$ cat src/rtl/mmio_pkg.sv
// mmio_pkg: register offsets, STATUS bit layout and default base for mmio_responder | rev 1.0
`default_nettype none

package mmio_pkg;

  localparam logic [17:0] MMIO_BASE_DEFAULT = 18'h3FFFF;

  localparam logic [2:0] MMIO_LED    = 3'd0;
  localparam logic [2:0] MMIO_CNT    = 3'd1;
  localparam logic [2:0] MMIO_CMP    = 3'd2;
  localparam logic [2:0] MMIO_STATUS = 3'd3;
  localparam logic [2:0] MMIO_TXDATA = 3'd4;

  localparam int ST_IRQ     = 0;
  localparam int ST_FULL    = 1;
  localparam int ST_EMPTY   = 2;
  localparam int ST_OVF     = 3;
  localparam int ST_CNT_LSB = 4;

  function automatic logic [31:0] pack_status(input logic irq, input logic full,
                                              input logic empty, input logic ovf,
                                              input logic [4:0] count);
    return {23'b0, count, ovf, empty, full, irq};
  endfunction

endpackage

`default_nettype wire

$ cat src/rtl/sync_fifo.sv
// sync_fifo: power-of-two circular buffer with combinational head; a push into a full
// buffer is accepted only when a pop frees a slot in the same cycle | rev 1.0
`default_nettype none

module sync_fifo #(
  parameter int WIDTH = 32,
  parameter int DEPTH = 8
) (
  input  logic                           clk,
  input  logic                           rst,
  input  logic                           push,
  input  logic [WIDTH-1:0]               push_data,
  input  logic                           pop,
  output logic [WIDTH-1:0]               head,
  output logic                           full,
  output logic                           empty,
  output logic [$clog2(DEPTH+1)-1:0]     count
);

  localparam int AW = (DEPTH > 1) ? $clog2(DEPTH) : 1;
  localparam int CW = $clog2(DEPTH + 1);

  logic [WIDTH-1:0] mem [DEPTH];
  logic [AW-1:0]    wr_ptr;
  logic [AW-1:0]    rd_ptr;
  logic             do_push;
  logic             do_pop;

  assign full    = (count == CW'(DEPTH));
  assign empty   = (count == '0);
  assign do_pop  = pop & ~empty;
  assign do_push = push & (~full | do_pop);
  assign head    = mem[rd_ptr];

  // Pointers wrap naturally because DEPTH is a power of two.
  always_ff @(posedge clk or posedge rst) begin
    if (rst) begin
      wr_ptr <= '0;
      rd_ptr <= '0;
      count  <= '0;
      for (int i = 0; i < DEPTH; i++) mem[i] <= '0;
    end else begin
      if (do_push) begin
        mem[wr_ptr] <= push_data;
        wr_ptr      <= wr_ptr + AW'(1);
      end
      if (do_pop) rd_ptr <= rd_ptr + AW'(1);
      case ({do_push, do_pop})
        2'b10:   count <= count + CW'(1);
        2'b01:   count <= count - CW'(1);
        default: count <= count;
      endcase
    end
  end

endmodule

`default_nettype wire

$ cat src/rtl/mmio_responder.sv
// mmio_responder: data-bus MMIO slave with LED, cycle counter/compare irq, STATUS and a
// TX FIFO; read data is registered to line up with SRAM q latency | rev 1.0
`default_nettype none

module mmio_responder
  import mmio_pkg::*;
#(
  parameter logic [17:0] MMIO_BASE  = MMIO_BASE_DEFAULT,
  parameter int          FIFO_DEPTH = 8
) (
  input  logic        clk,
  input  logic        rst,
  input  logic [29:0] addr_in,
  input  logic [31:0] data_in,
  input  logic        mem_wren,
  output logic [31:0] rdata,
  output logic        hit_q,
  output logic [31:0] led,
  output logic        irq,
  output logic [31:0] tx_data,
  output logic        tx_valid,
  input  logic        tx_ready
);

  localparam int CW = $clog2(FIFO_DEPTH + 1);

  logic          hit;
  logic [2:0]    off;
  logic          wr;
  logic [31:0]   cnt;
  logic [31:0]   cmp;
  logic          ovf;
  logic [31:0]   rd_mux;
  logic          push;
  logic          pop;
  logic          fifo_full;
  logic          fifo_empty;
  logic [CW-1:0] fifo_count;
  logic          irq_set;
  logic          irq_clr;
  logic          ovf_set;
  logic          ovf_clr;
  logic          unused_addr;

  // Address bits [11:3] are don't-care, so the eight registers alias across the page.
  assign hit         = (addr_in[29:12] == MMIO_BASE);
  assign off         = addr_in[2:0];
  assign wr          = hit & mem_wren;
  assign unused_addr = ^addr_in[11:3];

  assign push     = wr & (off == MMIO_TXDATA);
  assign pop      = tx_valid & tx_ready;
  assign tx_valid = ~fifo_empty;

  assign irq_set = (cnt == cmp);
  assign irq_clr = wr & (off == MMIO_STATUS) & data_in[ST_IRQ];
  assign ovf_set = push & fifo_full & ~pop;
  assign ovf_clr = wr & (off == MMIO_STATUS) & data_in[ST_OVF];

  sync_fifo #(
    .WIDTH (32),
    .DEPTH (FIFO_DEPTH)
  ) u_tx_fifo (
    .clk       (clk),
    .rst       (rst),
    .push      (push),
    .push_data (data_in),
    .pop       (pop),
    .head      (tx_data),
    .full      (fifo_full),
    .empty     (fifo_empty),
    .count     (fifo_count)
  );

  always_comb begin
    rd_mux = '0;
    if (hit) begin
      case (off)
        MMIO_LED:    rd_mux = led;
        MMIO_CNT:    rd_mux = cnt;
        MMIO_CMP:    rd_mux = cmp;
        MMIO_STATUS: rd_mux = pack_status(irq, fifo_full, fifo_empty, ovf, 5'(fifo_count));
        default:     rd_mux = '0;
      endcase
    end
  end

  always_ff @(posedge clk or posedge rst) begin
    if (rst) begin
      rdata <= '0;
      hit_q <= 1'b0;
      led   <= '0;
      cnt   <= '0;
      cmp   <= 32'hFFFF_FFFF;
      irq   <= 1'b0;
      ovf   <= 1'b0;
    end else begin
      rdata <= rd_mux;
      hit_q <= hit;
      if (wr && off == MMIO_LED) led <= data_in;
      if (wr && off == MMIO_CMP) cmp <= data_in;
      cnt <= (wr && off == MMIO_CNT) ? 32'd0 : cnt + 32'd1;
      // A new event outranks a software clear arriving in the same cycle.
      if (irq_set)      irq <= 1'b1;
      else if (irq_clr) irq <= 1'b0;
      if (ovf_set)      ovf <= 1'b1;
      else if (ovf_clr) ovf <= 1'b0;
    end
  end

endmodule

`default_nettype wire

$ cat config.mk
export PLATFORM = asap7
export DESIGN_NAME = mmio_responder
export DESIGN_NICKNAME = d
export VERILOG_FILES = /design/src/rtl/mmio_pkg.sv /design/src/rtl/sync_fifo.sv /design/src/rtl/mmio_responder.sv
export SDC_FILE = /design/constraint.sdc
export NUM_CORES = 1
export LEC_CHECK = 0
export BUFFER_PORTS_ARGS = -buffer_cell BUFx2_ASAP7_75t_R
export CAP_MARGIN = 0
export CORE_UTILIZATION = 43
export CORNER = WC
export DETAILED_ROUTE_END_ITERATION = 16
export PLACE_DENSITY = 0.71
export SETUP_SLACK_MARGIN = 2.0
export SYNTH_ARGS = -nofsm -noshare
export SYNTH_HDL_FRONTEND = slang
export SYNTH_SLANG_ARGS = --single-unit
$ cat constraint.sdc
# times in ps, capacitances in fF
create_clock -name clk -period 3440 [get_ports clk]
set_clock_uncertainty 10 [all_clocks]
set_input_delay 688 -clock clk [delete_from_list [all_inputs] [get_ports clk]]
set_output_delay 688 -clock clk [all_outputs]
set_load 5 [all_outputs]
# After elaboration in Yosys (flattened, before gate mapping)
# Cells that the tools add are included.
word_totals:
  regBits: 397
  in_bits: 66
  output_inout_bits: 99
  elab_cells: 74
op_classes:
  n_eq_ne: 9
  order_cmp: 3
  bitwise: 16
  n_addsub: 5
  n_mux: 14
  reduce_logical: 9
op_table:
  columns: ["cell", "n"]
  rows:
  - ["$bwmux 256", 1]
  - ["$mux 32", 5]
  - ["$pmux 32 s4", 1]
  - ["$bmux 32 s3", 1]
  - ["$demux 32 s3", 1]
  - ["$add 32x1->32 const B", 1]
  - ["$eq 32x32->1", 1]
  - ["$eq 18x18->1 const B", 1]
  - ["$and 1x1->1", 10]
  - ["$ge 4x4->1 const B", 2]
  - ["$not 3->4", 2]
  - ["$pmux 4 s2", 1]
  - ["$add 3x1->3 const B", 2]
  - ["$eq 3x2->1 const B", 2]
  - ["$reduce_bool 2->1", 3]
  - ["$add 4x1->4 const B", 1]
  - ["$eq 4x4->1 const B", 1]
  - ["$logic_and 1x1->1", 4]
  - ["$logic_not 4->1", 1]
  - ["$lt 4x1->1 const B", 1]
  - ["$mux 1", 4]
  - ["$sub 4x1->4 const B", 1]
  - ["$eq 3x1->1 const B", 1]
  - ["$eq 3x3->1 const B", 1]
  - ["5 further kinds", 7]

# Depth between registers and ports, before layout
logic_depth:
  word_depth: 8
  ltp_mapped: 11
  depth_no_buf: 10

# Cells and area by module
# A second synthesis with hierarchy kept.
unflattened:
  hier_cells: 2188
  area_unflattened_um2: 314.724
by_module_without_submodules:
  columns: ["mod", "n_inst", "area_per_inst_um2", "seq_area_each_um2", "cells_each"]
  rows:
  - ["sync_fifo", 1, 213.495, 100.835, 1505]
  - ["mmio_responder", 1, 101.229, 49.659, 683]

# Least setup slack after synthesis
# Ideal clock, no wire load.
synth_timing:
  kind: "in2reg"
  start: "input port addr_in[1]"
  end: "register u_tx_fifo.count[2]"
  path_slack_ps: 2258.4
  setup_time_ps: 34.5
  required_ps: 3395.5
  n_path_buf: 2
  cell_stages: 11
  arrival_time_ps: 1137.1
  cell_sequence: "BUFx3 OR4x1 OR3x1 BUFx3 AND2x2 FAx1 INVx1 OR3x1 AO31x2 OA21x2 XOR2x2"
synth_between:
  elab_chain_cells: 5
  elab_cells_between_ends: 7
  cone_classes: "eq/ne: 3; mux: 1; bitwise: 2; reduce/logical: 1"
synth_rtl:
  columns: ["element", "line", "source"]
  rows:
  - ["start: declaration", "mmio_responder.sv:13", "input logic [29:0] addr_in,"]
  - ["$eq 3x3->1 *", "mmio_responder.sv:51", "assign push = wr & (off == MMIO_TXDATA);"]
  - ["$and 1x1->1 *", "mmio_responder.sv:51", null]
  - ["$and 1x1->1 *", "sync_fifo.sv:32", "assign do_push = push & (~full | do_pop);"]
  - ["$eq 2x1->1 or $eq 2x2->1 (tied branches)", "sync_fifo.sv:48", "case ({do_push, do_pop})"]
  - ["$pmux 4 s2 or $reduce_bool 2->1 (tied branches)", null, null]
  - ["end signal: assignment", "sync_fifo.sv:49", "2'b10: count <= count + CW'(1);"]
  - ["end signal: assignment", "sync_fifo.sv:50", "2'b01: count <= count - CW'(1);"]
  - ["end signal: assignment", "sync_fifo.sv:51", "default: count <= count;"]
  - ["end: declaration", "sync_fifo.sv:17", "output logic [$clog2(DEPTH+1)-1:0] count"]
# Mark *: on every way between the ends. The rest lies on a longest branch, timed or not.
# A chain may end at the register's enable or synchronous reset.

# Final worst setup path
layout_timing:
  start: "register u_tx_fifo.rd_ptr[0]"
  end: "output port tx_data[3]"
layout_between:
  elab_chain_cells: 4
layout_rtl:
  columns: ["element", "line", "source"]
  rows:
  - ["start: declaration", "sync_fifo.sv:25", "logic [AW-1:0] rd_ptr;"]
  - ["start signal: assignment", "sync_fifo.sv:47", "if (do_pop) rd_ptr <= rd_ptr + AW'(1);"]
  - ["$not 3->4 (implied by the code)", "sync_fifo.sv:33", "assign head = mem[rd_ptr];"]
  - ["$bmux 32 s3", "sync_fifo.sv:33", null]
  - ["$mux 32 (implied by the code) (2 in a row)", "sync_fifo.sv:33", null]
  - ["end: declaration", "mmio_responder.sv:20", "output logic [31:0] tx_data,"]
# No other way between the ends. The select of a mux whose other input is x is not followed.

==> results.txt <==
----------------------------------------------------
[Floorplanning]
  Horizontal die dimension ... 28.9 um
  Initial core utilization ... 43.4%
  Die Outline Area ... 837 um2
  Die Span Y ... 28.9 um
  # IOs ... 165
  Number of rows created at floorplan ... 99
  Core area ... 719 um2

[Placed design]
  I/O Buffers ... 155
  Final weighted congestion of routability-driven global placement ... 0.581
  Setup Slack @ Placement ... 2049 ps
  Total cell area at the placement stage ... 337 um2
  DP Wirelength ... 4.76 mm

[Drt]
  Count of vias placed by the detailed router ... 22000
  Total iterations of the first detailed-routing run ... 4
  Detailed-route DRC error count ... 0
  Initial drt markers ... 609
  Via-per-instance ratio ... 7.74
  Post-detailed-route count of antenna-violating nets ... 0
  Routed WL ... 7.25 mm
  Per-cell routed wire length ... 2.55 um

[Critical path]
  Nature of the critical path startpoint ... register
  Critical path class ... reg -> out
  Worst EP required ... 2742 ps
  Data arrival, critical path ... 867 ps
  Critical Path Max Stage Delay ... 161 ps
  Critical Path End Type ... output pin
  CP max-delay cell ... DFFASRHQNx1_ASAP7_75t_R
  Maximum fanout along the worst path ... 77
  Critical path's most frequent cell ... BUFx5_ASAP7_75t_R
  Cells along the critical path ... BUFx5, BUFx5, NAND2x1, OA211x2, OR3x1, OA21x2, BUFx2

[Pwr]
  Static leakage power ... 3.66 uW
  Sum of internal, switching and leakage power ... 278 uW
  Ratio of total power to cell area ... 802 mW/mm2
  Largest vdd supply drop ... 639 uV

[Cells and area]
  Commonest cells after routing, fill and taps aside ... 397 x DFFASRHQNx1_ASAP7_75t_R, 397 x TIEHIx1_ASAP7_75t_R, 305 x NAND2x1_ASAP7_75t_R
  Share of layout cells above drive strength 1 ... 28.4%
  # fillers ... 3623
  Net count, final ... 2640
  Area used by sequential logic in the layout ... 150 um2
  Area taken by multi-input logic gates ... 138 um2
  Final design area excluding fillers ... 347 um2
  Area overhead of the layout relative to synthesis ... 11.2%
  Number of antenna diodes ... 0

[CTS]
  Latest clock arrival within the worst-skew pair ... 138 ps
  Number of H-tree levels ... 1
  Clock Pin Slew Worst Setup and Hold Paths ... 24 ps
  Num CTS Buffers ... 23
  Post-CTS Resized ... 0
  Post-cts hold buffer count ... 0
  Number of sinks driven by the clock tree ... 397
  Root cell of the clock tree ... BUFx8_ASAP7_75t_R
  TritonCTS clock tree ... built
  Setup repair bufs after CTS ... 0
  Maximum clock insertion buffer count ... 3

[STA]
  Maximum frequency from static timing analysis ... 639 MHz
  Worst-case headroom to the max-slew limit ... 10.7%
  RSZ-0062 raised after global routing ... no
  Final critical path time including I/O delays and setup ... 1565 ps
  Endpoints failing setup ... 0
  Worst Slack Setup Final ... 1875 ps
  Fin. max-slew vios ... 0
  Worst Max-Slew Pin Slew ... 286 ps
  Final Hold Vio Count ... 0
  Final cycle utilization of the critical path ... 45.5%
  Final TNS setup ... 0 ps

[Global route]
  Overall Global Routing Usage ... 10.2%
  Maximum number of pins on one net before global-route repair ... 93
  Vias in the first global route ... 19600
  First-pass GRT wire length ... 11.0 mm
  Global-route congestion overflow total ... 0

[Synthesis]
  Count of different cell masters after synthesis ... 31
  Proportion of synthesized chip area in sequential cells ... 48.2%
  Average cell area after synthesis ... 0.146 um2
  Number of cells produced by synthesis ... 2142
  Warnings, synthesis ... 1
  Share of synthesized flip-flops with an asynchronous set or reset ... 100%
  Most frequently used flop master after synthesis ... DFFASRHQNx1_ASAP7_75t_R
  Cell types occupying the most area after synthesis ... DFFASRHQNx1_ASAP7_75t_R 48%, NAND2x1_ASAP7_75t_R 8.6%, OA21x2_ASAP7_75t_R 7.6%
  Netlist area before placement ... 312 um2
  Top cell type's share of synthesized area ... 48.2%
  Most area-hungry cell type in the Yosys netlist ... DFFASRHQNx1_ASAP7_75t_R
  Number of synthesized register bits ... 397

[Flow run]
  Max_cap viols ... 0

[Min path]
  Class of the tightest hold or removal check ... reg -> reg

[Run status]
  Result of the run ... complete, no violations

----------------------------------------------------
## synth_stat cells, drive strengths merged (2+ instances only)
cell,n
DFFASRHQN,397
AND5,4
BUF,184
OAI21,49
OR3,56
AOI21,128
OAI22,36
OA211,103
OR4,16
OR5,13
AND2,72
OA21,233
NAND2,305
XOR2,8
INV,214
OR2,41
AND3,28
NOR2,5
AO32,2
AO21,65
AND4,141
XNOR2,36
## worst max-delay path, delay by kind of cell, from the launching register on
family          cells  cell delay (ps)
compound gates      2               98
buf+inv             3              328
flops               1              161
simple gates        2               75
## cell type report
type	count	area share (%)
well taps	248	2.08
multi-input cells	1346	39.8
clock inverters	3	0.0840
inverters	214	2.73
flip-flops and latches	397	43.4
tie cells	397	5.01
repair buffers	194	4.24
clock buffers	39	2.71
## flip-flops by register name, indices dropped and copies added, names as in the netlist
register,flops
hit_q,1
led,32
u_tx_fifo.rd_ptr,3
irq,1
u_tx_fifo.mem,256
ovf,1
cmp,32
cnt,32
rdata,32
u_tx_fifo.wr_ptr,3
u_tx_fifo.count,4
## path summary, 6_finish.rpt
| kind | start | to | slack [ps] | cells after the start |
|---|---|---|---|---|
| worst max-delay path | u_tx_fifo.rd_ptr[0]$_DFFE_PP0P_ | tx_data[3] | 1875 | 7 |
| max in group asynchronous | rst | rdata[12]$_DFF_PP0_ | 2417 | 4 |
| worst max register to register | u_tx_fifo.count[1]$_DFFE_PP0P_ | u_tx_fifo.wr_ptr[2]$_DFFE_PP0P_ | 2735 | 6 |
| min in group asynchronous | rst | u_tx_fifo.mem[198]$_DFFE_PP0P_ | 577 | 2 |
| worst min-delay path | u_tx_fifo.mem[58]$_DFFE_PP0P_ | u_tx_fifo.mem[58]$_DFFE_PP0P_ | 72 | 1 |
| worst min register to register | u_tx_fifo.mem[58]$_DFFE_PP0P_ | u_tx_fifo.mem[58]$_DFFE_PP0P_ | 72 | 1 |
## layer usage
metal | routed length, um | share of wire, % | vias up | GRT usage (%)
M1 | - | - | 7721 | -
M6 | 0 | 0 | 0 | 0
M4 | 933 | 13 | 140 | 2.40
M5 | 153 | 2.1 | 0 | 1.42
M3 | 3560 | 49 | 1586 | 20.6
M2 | 2600 | 36 | 12500 | 25.8
M7 | 0 | 0 | - | 0
## logic make-up after synthesis
| group | synth area share (%) |
|---|---|
| simple gates | 20.1 |
| xor+xnor | 2.26 |
| fa+ha+maj | 0.0654 |
| other cells | 0.0140 |
| compound gates | 21.8 |
| flops | 48.2 |
| buf+inv | 7.54 |
## stage by stage
stage | hold WS [ps] | std cells | utilization, %
6_report | 72.0 | 2838 | 48.3
3_5_place_dp | 73.5 | 2796 | 46.9
2_1_floorplan | 70.0 | 2538 | -
3_3_place_gp | 72.1 | 2796 | 46.9
5_1_grt | 75.6 | 2838 | 48.3
4_1_cts | 73.2 | 2838 | 48.3
## report_power, final
part           internal (uW)  switching (uW)  leakage [uW]
Combinational           43.2            59.5          2.31
Clock                   44.6            36.8         0.203
Sequential              88.4            2.18          1.14
Total                    176            98.5          3.66
Power figures use the tool's default switching activity.
